==> src/rtl/gpio_pkg.sv <==
// gpio_pkg: register map shared by the GPIO port and its sub-modules.
package gpio_pkg;

  // Register offsets from the port's I/O base address.
  typedef enum logic [3:0] {
    GPIO_IN      = 4'd0,
    GPIO_OUT     = 4'd1,
    GPIO_DIR     = 4'd2,
    GPIO_SET     = 4'd3,
    GPIO_CLR     = 4'd4,
    GPIO_TGL     = 4'd5,
    GPIO_RISE_EN = 4'd6,
    GPIO_FALL_EN = 4'd7,
    GPIO_PEND    = 4'd8
  } gpio_reg_e;

  localparam int unsigned GPIO_NREGS = 9;

  // True when addr falls inside base..base+GPIO_NREGS-1. Addresses below
  // base wrap to large offsets, so a single compare covers both ends.
  function automatic logic gpio_hit(input logic [15:0] addr, input logic [15:0] base);
    logic [15:0] off;
    off = addr - base;
    return (off < 16'(GPIO_NREGS));
  endfunction

endpackage

==> src/rtl/gpio_sync.sv <==
// gpio_sync: one-bit input synchroniser with optional edge detection.
// level is the last synchroniser stage; rise/fall compare it with its
// value one cycle earlier.
module gpio_sync
  import gpio_pkg::*;
#(
  parameter int unsigned SYNC_STAGES = 2,
  parameter bit          EDGE_EN     = 1'b1
) (
  input  logic clk,
  input  logic reset,
  input  logic din,
  output logic level,
  output logic rise,
  output logic fall
);

  logic [SYNC_STAGES-1:0] r_sync;

  // Shift the asynchronous pin through the synchroniser chain.
  always_ff @(posedge clk or posedge reset) begin
    if (reset) r_sync <= '0;
    else       r_sync <= {r_sync[SYNC_STAGES-2:0], din};
  end

  assign level = r_sync[SYNC_STAGES-1];

  if (EDGE_EN) begin : g_edge
    logic r_prev;

    // Remember the previous synchronised level for edge detection.
    always_ff @(posedge clk or posedge reset) begin
      if (reset) r_prev <= 1'b0;
      else       r_prev <= level;
    end

    assign rise = level & ~r_prev;
    assign fall = ~level & r_prev;
  end else begin : g_no_edge
    assign rise = 1'b0;
    assign fall = 1'b0;
  end

endmodule

==> src/rtl/gpio_port.sv <==
// gpio_port: parametrised GPIO port on the J1a I/O bus.
// Registers at BASE..BASE+8: IN, OUT, DIR, SET, CLR, TGL, RISE_EN,
// FALL_EN, PEND. Define GPIO_IRQ_EN to build the edge-capture interrupt
// logic (RISE_EN, FALL_EN, PEND, warm-up counter, irq); without it
// offsets +6..+8 read 0, ignore writes, and irq is 0.
module gpio_port
  import gpio_pkg::*;
#(
  parameter int unsigned WIDTH       = 16,
  parameter logic [15:0] BASE        = 16'd310,
  parameter int unsigned SYNC_STAGES = 2
) (
  input  logic             clk,
  input  logic             reset,
  input  logic             io_rd,
  input  logic             io_wr,
  input  logic [15:0]      mem_addr,
  input  logic [15:0]      dout,
  output logic [15:0]      rdata,
  input  logic [WIDTH-1:0] pad_in,
  output logic [WIDTH-1:0] pad_out,
  output logic [WIDTH-1:0] pad_oe,
  output logic             irq
);

`ifdef GPIO_IRQ_EN
  localparam bit IRQ_EN = 1'b1;
`else
  localparam bit IRQ_EN = 1'b0;
`endif

  // Address decode
  logic [15:0]      w_off;
  logic             w_hit;
  gpio_reg_e        w_sel;
  logic             w_wr;
  logic [WIDTH-1:0] w_wdata;

  assign w_off   = mem_addr - BASE;
  assign w_hit   = gpio_hit(mem_addr, BASE);
  assign w_sel   = gpio_reg_e'(w_off[3:0]);
  assign w_wr    = io_wr & w_hit;
  assign w_wdata = dout[WIDTH-1:0];

  // Per-pin synchronisers
  logic [WIDTH-1:0] w_level;
  logic [WIDTH-1:0] w_rise;
  logic [WIDTH-1:0] w_fall;

  for (genvar gi = 0; gi < WIDTH; gi++) begin : g_pin
    gpio_sync #(
      .SYNC_STAGES (SYNC_STAGES),
      .EDGE_EN     (IRQ_EN)
    ) u_sync (
      .clk   (clk),
      .reset (reset),
      .din   (pad_in[gi]),
      .level (w_level[gi]),
      .rise  (w_rise[gi]),
      .fall  (w_fall[gi])
    );
  end

  // Output value and direction registers
  logic [WIDTH-1:0] r_out;
  logic [WIDTH-1:0] r_dir;

  // OUT takes plain writes and the atomic set/clear/toggle aliases.
  always_ff @(posedge clk or posedge reset) begin
    if (reset) begin
      r_out <= '0;
    end else if (w_wr) begin
      case (w_sel)
        GPIO_OUT: r_out <= w_wdata;
        GPIO_SET: r_out <= r_out | w_wdata;
        GPIO_CLR: r_out <= r_out & ~w_wdata;
        GPIO_TGL: r_out <= r_out ^ w_wdata;
        default:  r_out <= r_out;
      endcase
    end
  end

  // DIR register: 1 drives the pin.
  always_ff @(posedge clk or posedge reset) begin
    if (reset)                         r_dir <= '0;
    else if (w_wr && w_sel == GPIO_DIR) r_dir <= w_wdata;
  end

  assign pad_out = r_out;
  assign pad_oe  = r_dir;

`ifdef GPIO_IRQ_EN
  // Edge capture
  localparam int unsigned WARM_MAX = SYNC_STAGES + 1;
  localparam int unsigned WARM_W   = $clog2(WARM_MAX + 1);

  logic [WARM_W-1:0] r_warm;
  logic              w_warm_done;
  logic [WIDTH-1:0]  r_rise_en;
  logic [WIDTH-1:0]  r_fall_en;
  logic [WIDTH-1:0]  r_pend;
  logic [WIDTH-1:0]  w_capture;
  logic [WIDTH-1:0]  w_w1c;

  assign w_warm_done = (r_warm == WARM_W'(WARM_MAX));

  // Hold off capture until the synchronisers hold real pin levels, so
  // pins already high at reset do not look like rising edges.
  always_ff @(posedge clk or posedge reset) begin
    if (reset)             r_warm <= '0;
    else if (!w_warm_done) r_warm <= r_warm + WARM_W'(1);
  end

  // Edge-enable registers.
  always_ff @(posedge clk or posedge reset) begin
    if (reset) begin
      r_rise_en <= '0;
      r_fall_en <= '0;
    end else if (w_wr) begin
      case (w_sel)
        GPIO_RISE_EN: r_rise_en <= w_wdata;
        GPIO_FALL_EN: r_fall_en <= w_wdata;
        default: begin
          r_rise_en <= r_rise_en;
          r_fall_en <= r_fall_en;
        end
      endcase
    end
  end

  // Qualified edges and write-one-to-clear mask for this cycle.
  always_comb begin
    w_capture = '0;
    w_w1c     = '0;
    if (w_warm_done) w_capture = (w_rise & r_rise_en) | (w_fall & r_fall_en);
    if (w_wr && w_sel == GPIO_PEND) w_w1c = w_wdata;
  end

  // Pending edges; a capture in the same cycle as its W1C keeps the bit.
  always_ff @(posedge clk or posedge reset) begin
    if (reset) r_pend <= '0;
    else       r_pend <= (r_pend & ~w_w1c) | w_capture;
  end

  assign irq = |r_pend;
`else
  assign irq = 1'b0;
`endif

  // Combinational read mux; zero unless the address hits this block.
  logic [WIDTH-1:0] w_rd;

  always_comb begin
    w_rd = '0;
    if (w_hit) begin
      case (w_sel)
        GPIO_IN:      w_rd = w_level;
        GPIO_OUT:     w_rd = r_out;
        GPIO_DIR:     w_rd = r_dir;
`ifdef GPIO_IRQ_EN
        GPIO_RISE_EN: w_rd = r_rise_en;
        GPIO_FALL_EN: w_rd = r_fall_en;
        GPIO_PEND:    w_rd = r_pend;
`endif
        default:      w_rd = '0;
      endcase
    end
  end

  assign rdata = 16'(w_rd);

  // Reads have no side effects, so the read strobe is not needed; upper
  // data bits and edge outputs go unused in narrow or non-IRQ builds.
  logic w_unused_ok;
  assign w_unused_ok = ^{1'b0, io_rd, dout, w_rise, w_fall};

endmodule

==> config.mk <==
export PLATFORM = asap7
export DESIGN_NAME = gpio_port
export DESIGN_NICKNAME = d
export VERILOG_FILES = /design/src/rtl/gpio_pkg.sv /design/src/rtl/gpio_sync.sv /design/src/rtl/gpio_port.sv
export SDC_FILE = /design/constraint.sdc
export NUM_CORES = 1
export LEC_CHECK = 0
export BUFFER_PORTS_ARGS = -buffer_cell BUFx2_ASAP7_75t_R
export CELL_PAD_IN_SITES_DETAIL_PLACEMENT = 1
export CELL_PAD_IN_SITES_GLOBAL_PLACEMENT = 1
export CORE_MARGIN = 1.5
export CORE_UTILIZATION = 45
export CORNER = WC
export CTS_BUF_LIST = BUFx2_ASAP7_75t_R
export DETAILED_ROUTE_END_ITERATION = 8
export PLACE_DENSITY = 0.95
export SETUP_SLACK_MARGIN = 30.0
export SYNTH_ARGS = -nofsm -noshare
export SYNTH_HDL_FRONTEND = slang
export SYNTH_SLANG_ARGS = --single-unit
==> constraint.sdc <==
# times in ps, capacitances in fF
create_clock -name clk -period 740 [get_ports clk]
set_input_delay 0 -clock clk [delete_from_list [all_inputs] [get_ports clk]]
set_output_delay 0 -clock clk [all_outputs]
set_load 10 [all_outputs]
==> impl_metrics.tcl, run 1 <==
set metrics [dict create \
    powerDensity_mw_per_mm2 1790 \
    cts_htree_levels 3 \
    antenna_cells 0 \
    drive_gt1_share_pct 55.2 \
    setup_viol 0 \
    die_y_um 13.2 \
    critPathTopFamily "simple AND/OR/NAND/NOR gates" \
    fin_setup_tns_ps 0 \
    ys_types 24 \
    rrSetupSlack_ps 482 \
    grt_pass1_vias 4209 \
    wl_m2_um 514 \
    drt_first_pass_iters 4 \
    slowest_stage "NAND2x1" \
    hold_path_class "in -> reg" \
    cp-end-kind "flip-flop" \
    crit_fanout 21 \
    post_cts_resized 0 \
    ios 101 \
    cts_tree "built" \
    dr_wl_m3_um 1030 \
    setup.worst_path.start_class "input pin" \
    syn_inst 303 \
    area_growth_pct 46.7 \
    num_rows 37 \
    grt_remaining_overflow 0 \
    synth_area_per_cell_um2 0.155 \
    vias 4626 \
    worst-path-buf-inv 2 \
    cts_inserted_buffers 9 \
    gp_congestion 0.523 \
    routedWlPerCell_um 2.79 \
    ys_warn_count 1 \
    die_area_um2 175 \
    grt_first_pass_wirelength_um 2310 \
    clockBufferDepth 2 \
    yosysSeqAreaShare_pct 51.7 \
    crit_required_ps 802 \
    finalCritPeriodShare_pct 77.0 \
    initial_core_util_pct 46.3 \
    drt-vias-per-instance 6.79 \
    path_cells "BUFx2, OR4x1, NOR2x1, NAND2x1, OA21x2, BUFx2" \
    cts_hold_buf 108 \
    clk_latency_ps 96 \
    cts-root-buf "BUFx2" \
    fin_skew_ps 9.22 \
    drt_iter0_drc 89 \
    outcome "finished, final reports clean" \
    slowest_delay_ps 162 \
    cap_violations 0 \
    synth_area_um2 46.9 \
    fin_crit_ps 570 \
    die_w_um 13.2 \
    cts_setup_buffers 0 \
    core_region_area_um2 101 \
    cp_common_cell "BUFx2" \
    routed_wl_um 1900 \
    critPathKind "in -> reg" \
    final_hold_viol_count 0 \
    drc_errors 0 \
    arrival_ps 632 \
    power_leakage_nw 761 \
    vdd_drop_max_mv 0.790 \
    nets 657 \
    clk_pin_slew_ps 51 \
    clkSinkCount 64 \
    fillers 857 \
    place_hpwl_um 906 \
    m4_length_um 236 \
    clock.fmax_mhz 1760 \
    port_buffers 98 \
    tightestPinTransition_ps 242 \
    grt_setup_unrepaired "false" \
    grt_start_max_net_pins 35 \
    antenna_left 0 \
    worst_slew_margin_rel_pct 24.5 \
    grt_util_all_layers_pct 10.7 \
    worst_hold_slack_ps 11.1 \
    ys_ff_latch 64 \
    drv_slew 0 \
]
==> cells in the mapped netlist, drive strengths merged <==
cell type	number	area [um2]
OA222	16	2.80
OR3	6	0.525
AND4	1	0.102
AO22	1	0.146
OA21	16	1.63
OA31	15	3.28
TIELO	1	0.0437
DFFASRHQN	64	24.3
BUF	19	1.94
OR4	3	0.306
NOR3	1	0.160
OR5	1	0.117
AND2	16	1.40
AO21	49	4.42
NOR2	35	3.12
TIEHI	1	0.0437
NAND2	2	0.175
INV	56	2.45
==> flip-flops by register name, summed over array words and instances (netlist names) <==
| name | count |
|---|---|
| g_pin.u_sync.r_sync | 32 |
| pad_out | 16 |
| pad_oe | 16 |
==> cells in the final DEF (no fill, tap or decap), drive strengths merged, types with 15 or more instances in the layout <==
cell type / Yosys / routed
AO21: 49 / 49
INV: 56 / 59
OA31: 15 / 15
NOR2: 35 / 35
AND2: 16 / 16
TIEHI: 1 / 64
OA222: 16 / 16
DFFASRHQN: 64 / 64
OA21: 16 / 16
BUF: 19 / 257
==> kinds of logic (layout without fill, tap and decap cells) <==
| family | Yosys count | count (layout) | synth area share [%] |
|---|---|---|---|
| and+or+nand+nor | 65 | 65 | 12.6 |
| AOI/OAI and AO/OA | 97 | 97 | 26.2 |
| buffers and inverters | 75 | 316 | 9.35 |
| other | 2 | 65 | 0.186 |
| DFF | 64 | 64 | 51.7 |
==> where the power goes <==
part / internal [W] / switching (W)
registers: 0.0000548 / 0.000000794
logic: 0.0000124 / 0.0000135
clock network: 0.0000114 / 0.0000292
==> final timing paths <==
kind / start / end / cells after the start
setup / recovery: mem_addr[0] / pad_oe[7] / 6
hold / removal: dout[0] / pad_out[0] / 5
setup reg to reg: pad_oe[6] / pad_oe[6] / 4
hold reg to reg: g_pin[7].u_sync.r_sync[0] / g_pin[7].u_sync.r_sync[1] / 1
max in group asynchronous: reset / pad_out[7] / 5
min in group asynchronous: reset / g_pin[3].u_sync.r_sync[0] / 5
==> routing by layer <==
metal,global-route usage [%],up-vias
M3,25.2,493
M1,-,1550
M4,4.30,102
M7,0,-
M6,0,0
M2,18.4,2479
M5,3.55,2
==> worst reg2reg max path, stage by stage, from the launching register on <==
cell,delay (ps)
DFFASRHQNx1,111
INVx1,34
AO21x1,32
OA21x2,34
BUFx2,29
==> final cells by class <==
cell class,instances,area [um2],share of cell area [%]
sequential,64,24.3,35.2
multi-input combinational,162,18.2,26.4
timing repair buffer,247,18.0,26.2
tie,65,2.84,4.13
inverter,56,2.48,3.60
tap,74,2.16,3.13
clock buffer,10,0.729,1.06
clock inverter,3,0.175,0.254
==> stage by stage <==
| step | setup WS [ps] | util, % | cells | total power [W] | area, um2 |
|---|---|---|---|---|---|
| 2_1_floorplan | 364 | - | 366 | 0.0000674 | 49.7 |
| 3_3_place_gp | 142 | 56.6 | 524 | 0.0000726 | 57.4 |
| 3_5_place_dp | 136 | 56.6 | 524 | 0.0000730 | 57.4 |
| 4_1_cts | 209 | 65.3 | 645 | 0.000115 | 66.2 |
| 5_1_grt | 181 | 67.9 | 681 | 0.000126 | 68.8 |
| 6_report | 170 | 67.9 | 681 | 0.000123 | 68.8 |
Note: power is estimated with default switching activity, not from simulation.
==> run 2: changes to the inputs <==
Settings changed: ABC_AREA from default to 1, CORE_UTILIZATION 45 to 40, PLACE_DENSITY 0.95 to 0.91.
Clock period 740 ps to 520 ps, I/O delays scaled along.
==> impl_metrics.tcl, run 2 <==
set metrics [dict create \
    outcome "finished, final reports clean" \
    vdd_drop_max_mv 1.06 \
    ios 101 \
    core_region_area_um2 132 \
    cp_common_cell "BUFx2" \
    critPathKind "in -> out" \
    fin_ws_ps 127 \
    cap_violations 0 \
    vias 4772 \
    cts-root-buf "BUFx2" \
    ys_types 27 \
    cts_setup_buffers 0 \
    nets 733 \
    port_buffers 98 \
    die_area_um2 215 \
    tightestPinTransition_ps 279 \
    clock.fmax_mhz 2540 \
    yosysTopAreaCell "DFFASRHQNx1" \
    die_y_um 14.7 \
    grt_util_all_layers_pct 9.50 \
    routed_wl_um 1660 \
    ys_warn_count 1 \
    setup_viol 0 \
    synth_top_flop_cell "DFFASRHQNx1" \
    drt_first_pass_iters 2 \
    power_leakage_nw 824 \
    fin_setup_tns_ps 0 \
    synth_area_per_cell_um2 0.143 \
    antenna_cells 0 \
    path_cells "BUFx2, NAND2x2, OR3x1, BUFx2, OAI22x1, OA21x2, BUFx2" \
    ys_top_cells_by_area "DFFASRHQNx1, OAI21x1, NAND2x1" \
    routedWlPerCell_um 2.16 \
    grt_remaining_overflow 0 \
    ys_ff_latch 64 \
    final_cell_mix "BUFx2, OAI21x1, DFFASRHQNx1, TIEHIx1, INVx1" \
    grt_pass1_vias 4753 \
    clk_pin_slew_ps 56 \
    clk_latency_ps 100 \
    yosysSeqAreaShare_pct 44.6 \
    final_hold_viol_count 0 \
    gp_congestion 0.549 \
    grt_start_max_net_pins 53 \
    synth_common_cells "DFFASRHQNx1, OAI21x1, INVx1, NAND2x1, AO21x1" \
    place_hpwl_um 1010 \
    post_cts_resized 0 \
    worst_slew_margin_rel_pct 12.7 \
    setup.worst_path.start_class "input pin" \
    grt_setup_unrepaired "false" \
    slowest_stage "BUFx2" \
    drc_errors 0 \
    area_growth_pct 40.9 \
    cts_tree "built" \
    drv_slew 0 \
    final_util_pct 58.2 \
    crit_fanout 9 \
    crit_required_ps 520 \
    initial_core_util_pct 41.3 \
    fin_skew_ps 8.93 \
    mostFrequentLayoutCell "BUFx2" \
    syn_inst 380 \
    clockBufferDepth 2 \
    powerDensity_mw_per_mm2 2370 \
    critPathTopFamily "buffers and inverters" \
    slowest_delay_ps 92 \
    cts_hold_buf 128 \
    arrival_ps 393 \
    num_rows 42 \
    worst-path-buf-inv 3 \
    largest_register_ff_count 32 \
    p_total_w 0.000182 \
    fin_crit_ps 393 \
    die_w_um 14.7 \
    synth_area_um2 54.4 \
    cts_inserted_buffers 9 \
    pre_cts_slack_ps 124 \
    largest-register "g_pin.u_sync.r_sync" \
    drive_gt1_share_pct 45.2 \
    clkSinkCount 64 \
    worst_hold_slack_ps 7.51 \
    drt_iter0_drc 119 \
    async_reset_ff_share_pct 100 \
    finalCritPeriodShare_pct 75.6 \
    cts_htree_levels 3 \
    synth_top_area_share_pct 44.6 \
    hold_path_class "in -> reg" \
    drt-vias-per-instance 6.20 \
    cp-end-kind "output port" \
    grt_first_pass_wirelength_um 2510 \
    antenna_left 0 \
]
==> run 2: changes by cell type in the layout (fill, tap and decap cells not counted), moves of 4 or more <==
cell / delta
OA31x2: -15
NAND2x1: +39
OA222x2: -16
AO21x2: -9
NAND3x1: +18
NOR2x1: -22
AO21x1: -7
OR3x1: -4
OAI22x1: +16
OAI21x1: +64
==> run 2: tightest hold or removal path, cell delays in order <==
cell,delay [ps]
BUFx2,19
BUFx2,23
BUFx2,23
BUFx2,31
OAI21x1,15
NAND2x1,19
OAI21x1,14
==> run 2: cell families (layout without fill, tap and decap cells) <==
| logic type | count (synthesis) | after routing | synth area share [%] |
|---|---|---|---|
| AO/OA/AOI/OAI | 131 | 131 | 26.7 |
| AND/OR/NAND/NOR | 96 | 96 | 18.8 |
| buffers and inverters | 87 | 330 | 9.68 |
| flip-flops | 64 | 64 | 44.6 |
| other | 2 | 65 | 0.161 |
==> run 2: area by class of cell <==
cell class,instances,area [um2]
timing repair buffer,251,18.3
fill,1036,55.0
tie,65,2.84
clock buffer,11,0.802
tap,84,2.45
clock inverter,5,0.306
multi-input combinational,227,24.8
sequential,64,24.3
inverter,63,2.89
==> run 2: where the power goes <==
part           leakage, nW  switching (W)   total, W  internal, W
sequential             137     0.00000124  0.0000794    0.0000780
combinational          672      0.0000224  0.0000412    0.0000182
clock                 14.3      0.0000423  0.0000610    0.0000187
==> run 2: per-layer routing <==
layer  GRT usage (%)  vias up  wire, um
M6                 0        0         0
M3              21.0      301       871
M7                 0        -         0
M5              2.75        0        59
M2              18.1     2649       552
M1                 -     1761         -
M4              4.26       61       177
==> run 2: path summary, 6_finish.rpt <==
path                                           start                         to  slack [ps]  cells after the start
setup / recovery                         mem_addr[2]                   rdata[2]         127                      7
hold / removal                               dout[4]                 pad_out[4]           8                      7
max in group asynchronous                      reset  g_pin[7].u_sync.r_sync[1]         342                      5
setup reg to reg                          pad_out[8]                 pad_out[8]         243                      5
min in group asynchronous                      reset                  pad_oe[9]           9                      4
hold reg to reg            g_pin[1].u_sync.r_sync[0]  g_pin[1].u_sync.r_sync[1]          59                      1
==> run 2: stage by stage <==
| step | area, um2 | instances |
|---|---|---|
| 6_report | 76.7 | 770 |
| 5_1_grt | 76.7 | 770 |
| 4_1_cts | 75.3 | 752 |
| 3_5_place_dp | 64.9 | 608 |
| 3_3_place_gp | 64.9 | 608 |
| 2_1_floorplan | 57.2 | 443 |
==> run 3: changes to the inputs <==
Settings changed: ABC_AREA 1 to 0, CORE_UTILIZATION 40 to 44, PLACE_DENSITY 0.91 to 0.95.
Clock period 520 ps to 397 ps, I/O delays scaled along.
==> impl_metrics.tcl, run 3 (same netlist as run 1, synthesis figures left out) <==
set metrics [dict create \
    outcome "finished, final reports clean" \
    arrival_ps 362 \
    clkSinkCount 64 \
    grt_start_max_net_pins 38 \
    clockBufferDepth 2 \
    powerDensity_mw_per_mm2 3360 \
    fin_ws_ps 34.9 \
    critPathKind "in -> out" \
    path_cells "BUFx2, OR4x1, OR5x1, OR3x2, BUFx12f, NOR2x1, BUFx3" \
    grt_util_all_layers_pct 11.8 \
    grt_pass1_vias 4451 \
    drt-vias-per-instance 6.84 \
    slowest_stage "OR5x1" \
    die_area_um2 178 \
    cp-end-kind "output port" \
    cts_tree "built" \
    antenna_cells 0 \
    hold_path_depth 5 \
    largest_register_ff_count 32 \
    crit_fanout 15 \
    finalCritPeriodShare_pct 91.2 \
    fin_crit_ps 362 \
    setup_viol 0 \
    drc_errors 0 \
    largest-register "g_pin.u_sync.r_sync" \
    cap_violations 0 \
    grt_first_pass_wirelength_um 2590 \
    cts_htree_levels 3 \
    initial_core_util_pct 45.5 \
    p_total_w 0.000237 \
    cts_inserted_buffers 9 \
    clock.fmax_mhz 2760 \
    slowest_delay_ps 87 \
    hold_path_class "in -> reg" \
    routed_wl_um 1950 \
    num_rows 37 \
    grt_remaining_overflow 0 \
    nets 664 \
    drive_gt1_share_pct 56.1 \
    die_y_um 13.3 \
    final_hold_viol_count 0 \
    cts-root-buf "BUFx2" \
    pre_cts_slack_ps -1.01 \
    clk_latency_ps 96 \
    die_w_um 13.3 \
    fin_setup_tns_ps 0 \
    crit_required_ps 397 \
    area_growth_pct 50.2 \
    tightestPinTransition_ps 221 \
    fin_skew_ps 6.71 \
    ios 101 \
    worst_slew_margin_rel_pct 31.0 \
    core_region_area_um2 103 \
    antenna_left 0 \
    drt_iter0_drc 120 \
    place_hpwl_um 946 \
    vias 4726 \
    drt_first_pass_iters 4 \
    grt_setup_unrepaired "true" \
    vdd_drop_max_mv 1.39 \
    final_cell_mix "BUFx2, DFFASRHQNx1, TIEHIx1" \
    drv_slew 0 \
    clk_pin_slew_ps 55 \
    setup.worst_path.start_class "input pin" \
    gp_congestion 0.536 \
    port_buffers 98 \
    reg2reg_depth 4 \
    mostFrequentLayoutCell "BUFx2" \
    power_leakage_nw 820 \
    routedWlPerCell_um 2.82 \
]
==> run 3: changes by cell type in the layout (fill, tap and decap cells not counted), moves of 5 or more <==
cell	change
NOR2x1	+22
OAI21x1	-64
AO21x2	+9
BUFx4f	+5
BUFx2	-16
OA222x2	+16
BUFx3	+10
AO21x1	+7
NAND3x1	-18
NAND2x1	-39
OA31x2	+15
OAI22x1	-16
==> run 3: critical path: cells and delay by family <==
kind,cells,cell delay [ps]
and+or+nand+nor,4,241
buffers and inverters,3,113
==> run 3: final timing paths <==
| path | startpoint | endpoint | slack (ps) |
|---|---|---|---|
| min in group asynchronous | reset | g_pin[5].u_sync.r_sync[1] | 12 |
| hold / removal | dout[5] | pad_out[5] | 10 |
| setup reg to reg | pad_oe[12] | pad_oe[12] | 131 |
| hold reg to reg | g_pin[0].u_sync.r_sync[0] | g_pin[0].u_sync.r_sync[1] | 66 |
| setup / recovery | mem_addr[6] | rdata[7] | 35 |
| max in group asynchronous | reset | g_pin[12].u_sync.r_sync[0] | 329 |
==> run 3: final cells by class <==
cell class                      count  area, um2
Fill cell                         860       32.6
Sequential cell                    64       24.3
Multi-Input combinational cell    162       18.2
Tap cell                           74       2.16
Inverter                           56       2.48
Clock inverter                      4      0.262
Timing Repair Buffer              254       19.4
Clock buffer                       12      0.875
Tie cell                           65       2.84
==> run 3: metrics by stage <==
stage               instances  area, um2  hold slack, ps  utilization (%)
finish                    691       70.5            9.96             68.4
CTS                       663       68.2           -53.9             66.2
global route              691       70.5            2.14             68.4
global placement          535       58.5            6.78             56.8
floorplan                 366       49.7           -18.9                -
detailed placement        535       58.5            6.93             56.8
==> run 3: routing by layer <==
layer / wire length (um) / global-route usage (%) / up-vias
M3: 1030 / 26.5 / 532
M7: 0 / 0 / -
M4: 271 / 4.44 / 117
M2: 535 / 22.0 / 2510
M6: 0 / 0 / 0
M5: 109 / 4.12 / 0
M1: - / - / 1567
==> run 3: power by group <==
part / total [W] / switching, W / internal [W]
logic: 0.0000499 / 0.0000257 / 0.0000234
registers: 0.000104 / 0.00000151 / 0.000102
clock network: 0.0000833 / 0.0000570 / 0.0000262
==> run 3: timing repair <==
item,4_1_cts,5_1_grt
hold buffers,112,27
hold endpoints to repair,85,9
pin swaps,0,1
setup endpoints to repair,16,15
setup buffers,0,1
